[src/rtl/isa_pkg.sv]
// ============================================================================
// Module      : isa_pkg
// Description : Opcode constants and shared types for fetch and decode.
// Revision    : 1.0 - initial release
// ============================================================================
`default_nettype none

package isa_pkg;

    localparam logic [5:0]  RTYPE = 6'b101010;
    localparam logic [5:0]  VLD   = 6'b100000;
    localparam logic [5:0]  VSD   = 6'b100001;
    localparam logic [5:0]  VBEZ  = 6'b100010;
    localparam logic [5:0]  VBNEZ = 6'b100011;
    localparam logic [5:0]  VNOP  = 6'b111100;

    localparam logic [0:31] NOP_INST         = {VNOP, 26'b0};
    localparam logic [0:31] DEFAULT_RESET_PC = 32'h0000_0000;

    typedef struct packed {
        logic [0:31] inst;
        logic [0:31] pc;
    } fetch_entry_t;

endpackage

`default_nettype wire

[src/rtl/fetch_skid_buf.sv]
// ============================================================================
// Module      : fetch_skid_buf
// Description : One-entry skid buffer catching the fetch in flight on a stall.
// Revision    : 1.0 - initial release
// ============================================================================
`default_nettype none

module fetch_skid_buf
    import isa_pkg::*;
(
    input  logic         clk,
    input  logic         rst,
    input  logic         i_load,
    input  logic         i_consume,
    input  logic         i_flush,
    input  fetch_entry_t i_entry,
    output fetch_entry_t o_entry,
    output logic         o_valid
);

    fetch_entry_t r_entry;
    logic         r_valid;

    // Flush outranks load so a redirect during a stall discards the entry.
    always_ff @(posedge clk) begin
        if (rst || i_flush) begin
            r_valid <= 1'b0;
        end else if (i_load) begin
            r_entry <= i_entry;
            r_valid <= 1'b1;
        end else if (i_consume) begin
            r_valid <= 1'b0;
        end
    end

    assign o_entry = r_entry;
    assign o_valid = r_valid;

endmodule

`default_nettype wire

[src/rtl/inst_fetch.sv]
// ============================================================================
// Module      : inst_fetch
// Description : PC, fetch issue to a 1-cycle memory, skid buffer and IF/ID reg.
// Revision    : 1.0 - initial release
// ============================================================================
`default_nettype none

module inst_fetch
    import isa_pkg::*;
#(
    parameter logic [0:31] RESET_PC = DEFAULT_RESET_PC,
    parameter int unsigned PC_STEP  = 4
) (
    input  logic        clk,
    input  logic        reset,
    input  logic        stall,
    input  logic        branch_taken,
    input  logic [0:31] branch_target,
    output logic [0:31] imem_addr,
    output logic        imem_en,
    input  logic [0:31] imem_data,
    output logic [0:31] ID_inst,
    output logic [0:31] ID_pc,
    output logic        ID_valid
);

    localparam logic [0:31] c_pc_step = 32'(PC_STEP);

    logic [0:31]  r_pc;
    logic [0:31]  r_f_pc;
    logic         r_f_valid;

    fetch_entry_t w_skid_in;
    fetch_entry_t w_skid_out;
    logic         w_skid_valid;
    logic         w_skid_load;
    logic         w_skid_consume;

    assign imem_addr = r_pc;
    assign imem_en   = !stall && !branch_taken && !reset;

    assign w_skid_in      = '{inst: imem_data, pc: r_f_pc};
    assign w_skid_load    = stall && !branch_taken && r_f_valid;
    assign w_skid_consume = !stall && !branch_taken && w_skid_valid;

    fetch_skid_buf u_skid (
        .clk       (clk),
        .rst       (reset),
        .i_load    (w_skid_load),
        .i_consume (w_skid_consume),
        .i_flush   (branch_taken),
        .i_entry   (w_skid_in),
        .o_entry   (w_skid_out),
        .o_valid   (w_skid_valid)
    );

    always_ff @(posedge clk) begin
        if (reset) begin
            r_pc      <= RESET_PC;
            r_f_valid <= 1'b0;
            ID_valid  <= 1'b0;
            ID_inst   <= NOP_INST;
            ID_pc     <= '0;
        end else if (branch_taken) begin
            r_pc      <= branch_target;
            r_f_valid <= 1'b0;
            ID_valid  <= 1'b0;
            ID_inst   <= NOP_INST;
        end else if (stall) begin
            // ID and PC hold; the word on imem_data moves into the skid.
            r_f_valid <= 1'b0;
        end else begin
            if (w_skid_valid) begin
                ID_valid <= 1'b1;
                ID_inst  <= w_skid_out.inst;
                ID_pc    <= w_skid_out.pc;
            end else if (r_f_valid) begin
                ID_valid <= 1'b1;
                ID_inst  <= imem_data;
                ID_pc    <= r_f_pc;
            end else begin
                ID_valid <= 1'b0;
                ID_inst  <= NOP_INST;
            end
            r_f_pc    <= r_pc;
            r_f_valid <= 1'b1;
            r_pc      <= r_pc + c_pc_step;
        end
    end

endmodule

`default_nettype wire

[config.mk]
export PLATFORM = asap7
export DESIGN_NAME = inst_fetch
export DESIGN_NICKNAME = d
export VERILOG_FILES = /design/src/rtl/isa_pkg.sv /design/src/rtl/fetch_skid_buf.sv /design/src/rtl/inst_fetch.sv
export SDC_FILE = /design/constraint.sdc
export NUM_CORES = 1
export LEC_CHECK = 0
export ABC_AREA = 1
export ABC_CLOCK_PERIOD_IN_PS = 330
export BUFFER_PORTS_ARGS = -buffer_cell BUFx2_ASAP7_75t_R
export CAP_MARGIN = 30
export CORE_MARGIN = 1.5
export CORE_UTILIZATION = 25
export CORNER = TC
export CTS_BUF_LIST = BUFx8_ASAP7_75t_R
export DETAILED_ROUTE_END_ITERATION = 10
export PLACE_DENSITY = 0.51
export REMOVE_ABC_BUFFERS = 1
export SLEW_MARGIN = 5
export SYNTH_ARGS = -nofsm -noshare
export SYNTH_HDL_FRONTEND = slang
export SYNTH_SLANG_ARGS = --single-unit
[constraint.sdc]
# times in ps, capacitances in fF
create_clock -name clk -period 330 [get_ports clk]
set_input_delay 49.5 -clock clk [delete_from_list [all_inputs] [get_ports clk]]
set_output_delay 49.5 -clock clk [all_outputs]
set_load 1 [all_outputs]
==> flow_summary.json, run 1 <==
{
  "run_status": "finished clean",
  "ir_drop_worst_vdd_v": 0.00356,
  "finish.utilization_pct": 29.2,
  "crit_path_frequent_cell": "NAND2x1_ASAP7_75t_R",
  "post-synth-top-area-cell": "DFFHQNx1_ASAP7_75t_R",
  "placement.io_buffers": 165,
  "ff_to_ff_start": "imem_addr[23]$_SDFFE_PP0P_",
  "timing.hold.worst.start": "imem_data[3]",
  "overflow": 0,
  "placement_rows": 85,
  "critical-path-top-delay-family": "simple AND/OR/NAND/NOR gates",
  "final_cells": 1415,
  "worst_slew_pin_slew_ps": 134,
  "power.share.sequential_pct": 54.0,
  "timing.final.max_slew_violations": 0,
  "r2r_slack_ps": 51,
  "timing.fmax_ghz": 3.59,
  "insertedDiodeCount": 0,
  "finalHoldViolCount": 0,
  "dp.final_hpwl_microns": 2500,
  "die_area_sq_um": 686,
  "max-clock-path-buffers": 2,
  "clk_latency_ps": 68,
  "r2r-end": "imem_addr[12]$_SDFFE_PP0P_",
  "layout-drive-gt1-share_pct": 28.5,
  "min_to": "u_skid.o_entry[60]$_DFFE_PP_",
  "syn_inst": 1069,
  "grt_max_degree": 66,
  "final.period_utilization_pct": 84.5,
  "synth_top_cell_area_share_pct": 42.3,
  "clk_pin_slew_worst_paths_ps": 21,
  "maxCapViolCount": 0,
  "switching_power_mw": 0.454,
  "synth_seq_area_share_pct": 42.3,
  "cts_num_sinks": 195,
  "worst-path-max-fanout": 6,
  "drt_pass1_iterations": 4,
  "horizontal_die_dimension_microns": 26.2,
  "cp-start-kind": "flip-flop",
  "relSlewSlack_pct": 58.2,
  "hp-class": "in -> reg",
  "setup_viol": 0,
  "period_needed_ps": 279,
  "yosys-top-cells-area": "DFFHQNx1_ASAP7_75t_R 42%, NOR2x1_ASAP7_75t_R 9.5%, AO21x1_ASAP7_75t_R 8.6%",
  "yosysWarnings": 1,
  "rr_worst_depth": 8,
  "capturing_element_type_of_the_critical_path": "flip-flop",
  "num_ports": 166,
  "die_height_microns": 26.2,
  "initial_core_util_pct": 25.3,
  "max_stage_delay_cell_worst_path": "DFFHQNx1_ASAP7_75t_R",
  "cp_arrival_ps": 330,
  "synth_cell_types": 27,
  "ant_nets": 0,
  "power_density_nw_per_um2": 10600,
  "critical_path_required_ps": 382,
  "wl_per_cell_microns": 2.41,
  "drc": 0,
  "power.clock.fraction_pct": 29.4,
  "crit_path_cell_trace": "NOR2x1 -> NAND2x1 -> NOR2x2 -> NAND2x2 -> INVx1 -> NAND2x1 -> NAND3x1 -> AOI21x1",
  "cts_setup_buffers": 0,
  "grt_setup_unrepaired": "false",
  "critical_path.max_stage_delay_ps": 76,
  "intPower_mw": 1.19,
  "gp_congestion": 0.548,
  "wirelength_microns": 3420,
  "cts_tree": "done",
  "post_drt_via_cell_ratio": 6.81,
  "cellLeakagePower_nw": 131,
  "wire_length_of_the_first_global_routing_pass_microns": 5030,
  "post-layout-total-power_mw": 1.65,
  "grt_util_all_layers_pct": 6.03,
  "placed_cells": 1354,
  "synth.ff_latch_count": 195,
  "design.core.area_sq_um": 532,
  "power_frac_comb_pct": 16.6,
  "detailedRoute.firstIterationViolations": 196,
  "first_global_vias": 8617,
  "synthesis.area_sq_um": 134,
  "whs_path_depth": 2,
  "detailedPlace.worstSlack_ps": 51.8,
  "setup.worst_path.class": "reg -> reg",
  "area_growth_syn_to_fin_pct": 15.3,
  "cts-buffers-inserted": 17,
  "cts_root_buf": "BUFx8_ASAP7_75t_R",
  "cp.buffers_inverters": 1,
  "num-nets-final": 1301,
  "cts_max_level": 4,
  "dr_total_vias": 9641,
  "clock_skew_ps": 4.89,
  "avgSynthCellArea_sq_um": 0.126,
  "setup_ws_ps": 51.1,
  "switching_share_pct": 27.6
}
-- flip-flops by register name, summed over array words and instances (netlist names) --
name            count
u_skid.o_entry     64
ID_pc              32
r_f_pc             32
u_skid.o_valid      1
ID_valid            1
r_f_valid           1
imem_addr          32
ID_inst            32
-- synthesized netlist by cell type (all sizes together) --
| master | number |
|---|---|
| DFFHQN | 195 |
| INV | 173 |
| NOR2 | 152 |
| AO21 | 132 |
| BUF | 71 |
| OA211 | 60 |
| NAND2 | 49 |
| OR3 | 42 |
| AND3 | 36 |
| AOI21 | 36 |
| AO221 | 32 |
| AOI22 | 25 |
| AND2 | 16 |
| OA21 | 13 |
| NAND3 | 11 |
| OAI21 | 8 |
| NOR3 | 6 |
| AO22 | 5 |
| XOR2 | 4 |
| AO31 | 3 |
-- power by group through the flow --
stage	clock, mW	combinational, mW	sequential [mW]
after floorplan	0	0.201	0.911
after global placement	0	0.268	0.916
after detailed placement	0	0.270	0.916
after CTS	0.493	0.277	0.890
after global routing	0.515	0.292	0.893
final	0.484	0.274	0.889
-- final cells by class --
class	instances	area, sq um
Multi-Input combinational cell	630	64.4
Inverter	173	7.64
Timing Repair Buffer	216	16.5
Sequential cell	195	56.9
Tap cell	170	4.96
Clock buffer	20	3.50
Fill cell	2426	377
Clock inverter	11	1.17
-- cell usage in the layout (no fill, tap or decap), drive strengths merged --
master / n
BUF: 236
DFFHQN: 195
INV: 183
NOR2: 152
AO21: 132
OA211: 60
NAND2: 49
OR3: 42
AOI21: 36
AND3: 36
AO221: 32
AOI22: 25
AND2: 16
OA21: 13
NAND3: 11
OAI21: 8
NOR3: 6
AO22: 5
XOR2: 4
AO31: 3
CKINVDC: 1
-- stage by stage --
step / cell area, sq um / hold slack [ps] / setup TNS (ps)
after floorplan: 129 / 44.2 / -46446
after global placement: 148 / 67.4 / 0
after detailed placement: 148 / 67.6 / 0
after CTS: 155 / 0.213 / 0
after global routing: 155 / 0.164 / 0
final: 155 / 5.11 / 0
-- worst max path at each step --
stage | from | to | slack [ps] | cells past startpoint
after floorplan | stall | u_skid.o_entry[0]$_DFFE_PP_ | -396 | 6
after global placement | imem_addr[23]$_SDFFE_PP0P_ | imem_addr[12]$_SDFFE_PP0P_ | 55 | 8
after detailed placement | branch_taken | u_skid.o_entry[31]$_DFFE_PP_ | 52 | 8
after CTS | imem_addr[23]$_SDFFE_PP0P_ | imem_addr[12]$_SDFFE_PP0P_ | 51 | 8
after global routing | imem_addr[23]$_SDFFE_PP0P_ | imem_addr[12]$_SDFFE_PP0P_ | 42 | 8
final | imem_addr[23]$_SDFFE_PP0P_ | imem_addr[12]$_SDFFE_PP0P_ | 51 | 8
-- routing by layer --
metal	global-route usage [%]	vias up	wire length, microns
M7	0	-	0
M6	0	0	0
M5	1.50	0	106
M4	3.11	86	338
M3	10.9	463	1490
M2	14.1	5227	1490
M1	-	3865	-
-- cells by family (layout without fill, tap and decap cells) --
| logic type | count (synthesis) | in the layout | synth area share (%) |
|---|---|---|---|
| buffers and inverters | 244 | 420 | 9.80 |
| AO/OA/AOI/OAI | 314 | 314 | 25.8 |
| AND/OR/NAND/NOR | 312 | 312 | 21.6 |
| XOR/XNOR | 4 | 4 | 0.488 |
| flip-flops | 195 | 195 | 42.3 |
-- repair_timing --
action / 4_1_cts / 5_1_grt
hold endpoints to repair: 27 / 3
hold buffers: 27 / 3
resized for setup: 0 / 0
No activity file was read; power rests on OpenSTA's default activity.
==> run 2, diff against run 1 <==
ABC_CLOCK_PERIOD_IN_PS = 225   (was 330)
PLACE_DENSITY = 0.52   (was 0.51)
clock period = 225 ps   (was 330 ps; I/O delays follow)
==> run 2 against run 1 <==
Compared with the run above:
- the flow now finishes with violations (negative setup slack)
- critical path type unchanged
- first-iteration DRC count is 11% higher
- sequential cell count unchanged
- clock power rose by 42%
- critical path depth shrank 1
- die area is the same
==> flow_summary.json, run 2 (synthesis results as in run 1) <==
{
  "timing.hold.worst.start": "branch_target[15]",
  "dp.final_hpwl_microns": 2750,
  "flip_flop_count_of_the_largest_register_all_copies_and_words_added": 64,
  "run_status": "finished with violations",
  "m3_usage_pct": 12.8,
  "overflow": 0,
  "detailedRoute.firstIterationViolations": 218,
  "clk_pin_slew_worst_paths_ps": 20,
  "timing.fmax_ghz": 4.17,
  "die_height_microns": 26.2,
  "worst-path-max-fanout": 8,
  "grt_setup_unrepaired": "true",
  "first_global_vias": 10000,
  "most-common-layout-cells": "235 x BUFx2_ASAP7_75t_R, 193 x DFFHQNx1_ASAP7_75t_R, 148 x BUFx3_ASAP7_75t_R, 143 x INVx1_ASAP7_75t_R, 132 x AO21x1_ASAP7_75t_R",
  "multiInputGateArea_sq_um": 67.8,
  "setup_ws_ps": -14.6,
  "grt_util_all_layers_pct": 6.78,
  "wire_length_of_the_first_global_routing_pass_microns": 5650,
  "placed_cells": 1463,
  "power_density_nw_per_um2": 13500,
  "maxCapViolCount": 0,
  "gp_congestion": 0.558,
  "grtUsagem2_pct": 15.6,
  "insertedDiodeCount": 0,
  "finalHoldViolCount": 0,
  "grt_use_m4_pct": 3.15,
  "cp_arrival_ps": 302,
  "power.clock.fraction_pct": 27.4,
  "capturing_element_type_of_the_critical_path": "flip-flop",
  "whs_path_depth": 4,
  "clock_skew_ps": 4.96,
  "final.period_utilization_pct": 106,
  "num-nets-final": 1552,
  "layout_commonest_cell": "BUFx2_ASAP7_75t_R",
  "setup_viol": 56,
  "critical_path_required_ps": 287,
  "area_growth_syn_to_fin_pct": 38.3,
  "global_route.peak_usage_layer": "M2",
  "hp-class": "in -> reg",
  "relSlewSlack_pct": 57.7,
  "cts_root_buf": "BUFx8_ASAP7_75t_R",
  "min_to": "imem_addr[15]$_SDFFE_PP0P_",
  "final_cells": 1666,
  "r2r_slack_ps": -15,
  "rr_worst_depth": 7,
  "placement.io_buffers": 165,
  "intPower_mw": 1.80,
  "ant_nets": 0,
  "r2r-end": "ID_pc[26]$_SDFFE_PP0P_",
  "setup.worst_path.class": "reg -> reg",
  "power_frac_comb_pct": 20.4,
  "violations": "negative setup slack",
  "initial_core_util_pct": 25.3,
  "post_drt_via_cell_ratio": 6.59,
  "design.core.area_sq_um": 532,
  "finish.utilization_pct": 35.0,
  "switching_share_pct": 28.4,
  "ir_drop_worst_vdd_v": 0.00406,
  "power.share.sequential_pct": 52.2,
  "fin_setup_tns_ps": -383,
  "wirelength_microns": 3920,
  "horizontal_die_dimension_microns": 26.2,
  "cp-start-kind": "flip-flop",
  "switching_power_mw": 0.714,
  "num_ports": 166,
  "cts_tree": "done",
  "ff_to_ff_start": "u_skid.o_valid$_SDFFE_PP0P_",
  "drt_pass1_iterations": 4,
  "layout.area.seq_sq_um": 56.9,
  "placement_rows": 85,
  "dr_total_vias": 11000,
  "max-clock-path-buffers": 2,
  "cts_max_level": 4,
  "cts_num_sinks": 195,
  "post-layout-total-power_mw": 2.51,
  "period_needed_ps": 240,
  "grt_max_degree": 41,
  "cts-buffers-inserted": 17,
  "clk_latency_ps": 70,
  "cellLeakagePower_nw": 189,
  "wl_per_cell_microns": 2.35,
  "fill_cells": 2490,
  "die_area_sq_um": 686,
  "layout-drive-gt1-share_pct": 45.7,
  "worst_slew_pin_slew_ps": 135,
  "drc": 0,
  "timing.final.max_slew_violations": 0
}
==> run 2: cell count changes in the layout (fill, tap and decap cells not counted), sizes merged <==
| cell | before | now |
|---|---|---|
| BUF | 236 | 485 |
| INV | 183 | 185 |
==> run 2: worst max path at each step <==
| stage | slack (ps) | cells after the start | start | to |
|---|---|---|---|---|
| floorplan | -486 | 6 | stall | u_skid.o_entry[0]$_DFFE_PP_ |
| global route | -21 | 8 | imem_addr[24]$_SDFFE_PP0P_ | imem_addr[9]$_SDFFE_PP0P_ |
| detailed placement | -18 | 8 | imem_addr[29]$_SDFFE_PP0P_ | imem_addr[2]$_SDFFE_PP0P_ |
| CTS | -12 | 4 | imem_addr[27]$_SDFFE_PP0P_ | imem_addr[27] |
| finish | -15 | 7 | u_skid.o_valid$_SDFFE_PP0P_ | ID_pc[26]$_SDFFE_PP0P_ |
| global placement | -17 | 8 | imem_addr[29]$_SDFFE_PP0P_ | imem_addr[2]$_SDFFE_PP0P_ |
==> run 2: metrics by stage <==
stage,setup WS [ps],hold WS [ps],cell area (sq um)
CTS,-12.2,0.000888,180
detailed placement,-17.7,60.0,160
finish,-14.6,5.27,186
global placement,-16.8,59.8,160
floorplan,-486,28.5,129
global route,-21.3,0.115,186
==> run 2: power groups by stage <==
stage	Sequential, mW	Clock [mW]	Combinational (mW)
6_report	1.31	0.689	0.511
3_5_place_dp	1.34	0	0.430
5_1_grt	1.32	0.734	0.539
4_1_cts	1.31	0.702	0.497
2_1_floorplan	1.34	0	0.295
3_3_place_gp	1.34	0	0.428
==> run 2: worst max-delay path, stage by stage, from the launching register on <==
cell                  delay, ps
DFFHQNx2_ASAP7_75t_R         63
BUFx6f_ASAP7_75t_R           24
BUFx12f_ASAP7_75t_R          21
BUFx12f_ASAP7_75t_R          23
NOR2x2_ASAP7_75t_R           10
AO21x1_ASAP7_75t_R           24
OR3x1_ASAP7_75t_R            26
OA211x2_ASAP7_75t_R          35
==> run 2: final cells by class <==
class | count | area share [%]
Clock buffer | 18 | 1.69
Clock inverter | 13 | 0.690
Inverter | 173 | 4.60
Multi-Input combinational cell | 630 | 36.5
Sequential cell | 195 | 30.6
Tap cell | 170 | 2.67
Timing Repair Buffer | 467 | 23.3
==> run 2: routing by layer <==
metal / wire (microns) / vias up
M3: 1780 / 527
M6: 0 / 0
M4: 379 / 91
M5: 99 / 0
M1: - / 4363
M2: 1660 / 6002
M7: 0 / -
==> run 2: repair_timing <==
action / in CTS / in global routing
pin swaps: 34 / 26
hold buffers: 88 / 6
endpoints found under the setup margin: 110 / 110
gates resized for setup: 149 / 63
setup buffers: 44 / 30
cloned: 2 / 6
hold endpoints to repair: 59 / 6
==> run 3, diff against run 2 <==
ABC_CLOCK_PERIOD_IN_PS = 200   (was 225)
clock period = 200 ps   (was 225 ps; I/O delays follow)
==> run 3 against run 2 <==
Compared with the run above:
- the run still ends with negative setup slack unresolved
- sequential share of layout area shrank 0.89 points
- via count up 1.5%
- cell count grew 1.7%
- largest cell class unchanged
- first-iteration DRC count is 20% higher
- register-to-register slack got worse by 24 ps
- clock skew is 0.74 ps higher
- final area grew 3.0%
- sequential power rose by 13%
- hold slack worse by 0.53 ps
- core utilization is 1.0 points higher
==> flow_summary.json, run 3 (synthesis results as in run 1) <==
{
  "area_growth_syn_to_fin_pct": 42.4,
  "finalHoldViolCount": 0,
  "design.core.area_sq_um": 532,
  "clk_latency_ps": 68,
  "first_global_vias": 10300,
  "gp_congestion": 0.556,
  "grt_max_degree": 41,
  "most-common-layout-cells": "232 x BUFx2_ASAP7_75t_R, 193 x DFFHQNx1_ASAP7_75t_R, 156 x BUFx3_ASAP7_75t_R, 143 x INVx1_ASAP7_75t_R, 132 x AO21x1_ASAP7_75t_R",
  "insertedDiodeCount": 0,
  "setup_ws_ps": -38.8,
  "cts_num_sinks": 195,
  "grt_util_all_layers_pct": 7.08,
  "die_height_microns": 26.2,
  "timing.final.max_slew_violations": 0,
  "drc": 0,
  "fill_cells": 2508,
  "flip_flop_count_of_the_largest_register_all_copies_and_words_added": 64,
  "placement.io_buffers": 165,
  "detailedRoute.firstIterationViolations": 261,
  "initial_core_util_pct": 25.3,
  "cp_arrival_ps": 291,
  "timing.fmax_ghz": 4.19,
  "layout-drive-gt1-share_pct": 47.7,
  "maxCapViolCount": 0,
  "cts_max_level": 4,
  "cp-start-kind": "flip-flop",
  "num-nets-final": 1580,
  "worst-path-max-fanout": 5,
  "rr_worst_depth": 8,
  "hp-class": "in -> reg",
  "r2r_slack_ps": -39,
  "dr_total_vias": 11200,
  "ant_nets": 0,
  "violations": "negative setup slack",
  "grt_setup_unrepaired": "true",
  "cts_tree": "done",
  "holdWs_ps": 4.74,
  "run_status": "finished with violations",
  "placement_rows": 85,
  "max-clock-path-buffers": 2,
  "capturing_element_type_of_the_critical_path": "flip-flop",
  "ir_drop_worst_vdd_v": 0.00585,
  "critPathLaunch": "imem_addr[26]$_SDFFE_PP0P_",
  "wire_length_of_the_first_global_routing_pass_microns": 5910,
  "cts_root_buf": "BUFx8_ASAP7_75t_R",
  "power_density_nw_per_um2": 14900,
  "cts-buffers-inserted": 17,
  "critical_path_required_ps": 252,
  "clk_pin_slew_worst_paths_ps": 20,
  "layout_commonest_cell": "BUFx2_ASAP7_75t_R",
  "wl_per_cell_microns": 2.40,
  "post_drt_via_cell_ratio": 6.58,
  "num_ports": 166,
  "setup.worst_path.class": "reg -> reg",
  "wirelength_microns": 4060,
  "setup_viol": 183,
  "final.period_utilization_pct": 119,
  "relSlewSlack_pct": 58.3,
  "die_area_sq_um": 686,
  "post-layout-total-power_mw": 2.86,
  "ff_to_ff_start": "imem_addr[26]$_SDFFE_PP0P_",
  "dp.final_hpwl_microns": 2710,
  "critPathCapture": "imem_addr[19]$_SDFFE_PP0P_",
  "horizontal_die_dimension_microns": 26.2,
  "clock_skew_ps": 5.69,
  "r2r-end": "imem_addr[19]$_SDFFE_PP0P_",
  "drt_pass1_iterations": 5,
  "worst_slew_pin_slew_ps": 133,
  "cellLeakagePower_nw": 201,
  "period_needed_ps": 239,
  "overflow": 0
}
## run 3: routing by layer
layer / share of wire (%) / routed length (microns) / track usage, %
M6: 0 / 0 / 0
M7: 0 / 0 / 0
M5: 2.3 / 92 / 1.36
M3: 46 / 1860 / 13.6
M4: 10 / 424 / 3.06
M2: 41 / 1680 / 16.5
## run 3: critical path, cell delays in order, from the launching register on
cell and delay [ps]:
DFFHQNx1_ASAP7_75t_R 70, NOR2x2_ASAP7_75t_R 21, NAND2x2_ASAP7_75t_R 21, NOR2x2_ASAP7_75t_R 25, NAND2x2_ASAP7_75t_R 22, BUFx6f_ASAP7_75t_R 20, XOR2x2_ASAP7_75t_R 22, NAND2x1_ASAP7_75t_R 9
AOI21x1_ASAP7_75t_R 11
## run 3: cell type report
class	instances	area, sq um	share of cell area (%)
multi-input cells	630	68.7	35.9
flip-flops and latches	195	56.9	29.7
repair buffers	495	48.1	25.1
inverters	173	8.60	4.49
well taps	170	4.96	2.59
clock buffers	19	3.32	1.74
clock inverters	12	0.831	0.434
## run 3: per-stage QoR
step	std cells	setup TNS, ps	utilization (%)	worst slack, ps	cell area [sq um]
after CTS	1669	-3907	35.1	-39.9	187
after detailed placement	1465	-4499	30.0	-44.8	159
after global routing	1694	-5367	36.0	-48.8	191
final	1694	-4030	36.0	-38.8	191
after global placement	1465	-4546	30.0	-42.2	159
after floorplan	998	-66829	-	-507	129
## run 3: timing repair
action | in CTS | in global routing
pin swaps | 74 | 69
hold endpoints to repair | 59 | 4
cloned | 16 | 6
setup endpoints to repair | 182 | 189
resized for setup | 241 | 55
hold buffers | 93 | 4
setup buffers | 65 | 22
## run 3: where the power goes
part | internal [mW] | switching [mW] | leakage, nW | total (mW)
registers | 1.37 | 0.112 | 44.0 | 1.48
logic | 0.350 | 0.262 | 152 | 0.612
clock network | 0.343 | 0.422 | 5.38 | 0.764
total | 2.06 | 0.796 | 201 | 2.86
## run 3: worst min-delay path by stage
| stage | start | end | slack [ps] | cells past startpoint |
|---|---|---|---|---|
| 6_report | branch_target[20] | imem_addr[20]$_SDFFE_PP0P_ | 5 | 4 |
| 5_1_grt | branch_target[21] | imem_addr[21]$_SDFFE_PP0P_ | 0.02 | 4 |
| 4_1_cts | branch_target[31] | imem_addr[31]$_SDFFE_PP0P_ | 0.03 | 3 |
| 3_5_place_dp | imem_data[12] | u_skid.o_entry[51]$_DFFE_PP_ | 56 | 2 |
| 3_3_place_gp | imem_data[31] | u_skid.o_entry[32]$_DFFE_PP_ | 56 | 2 |
| 2_1_floorplan | reset | imem_addr[0]$_SDFFE_PP0P_ | 25 | 1 |
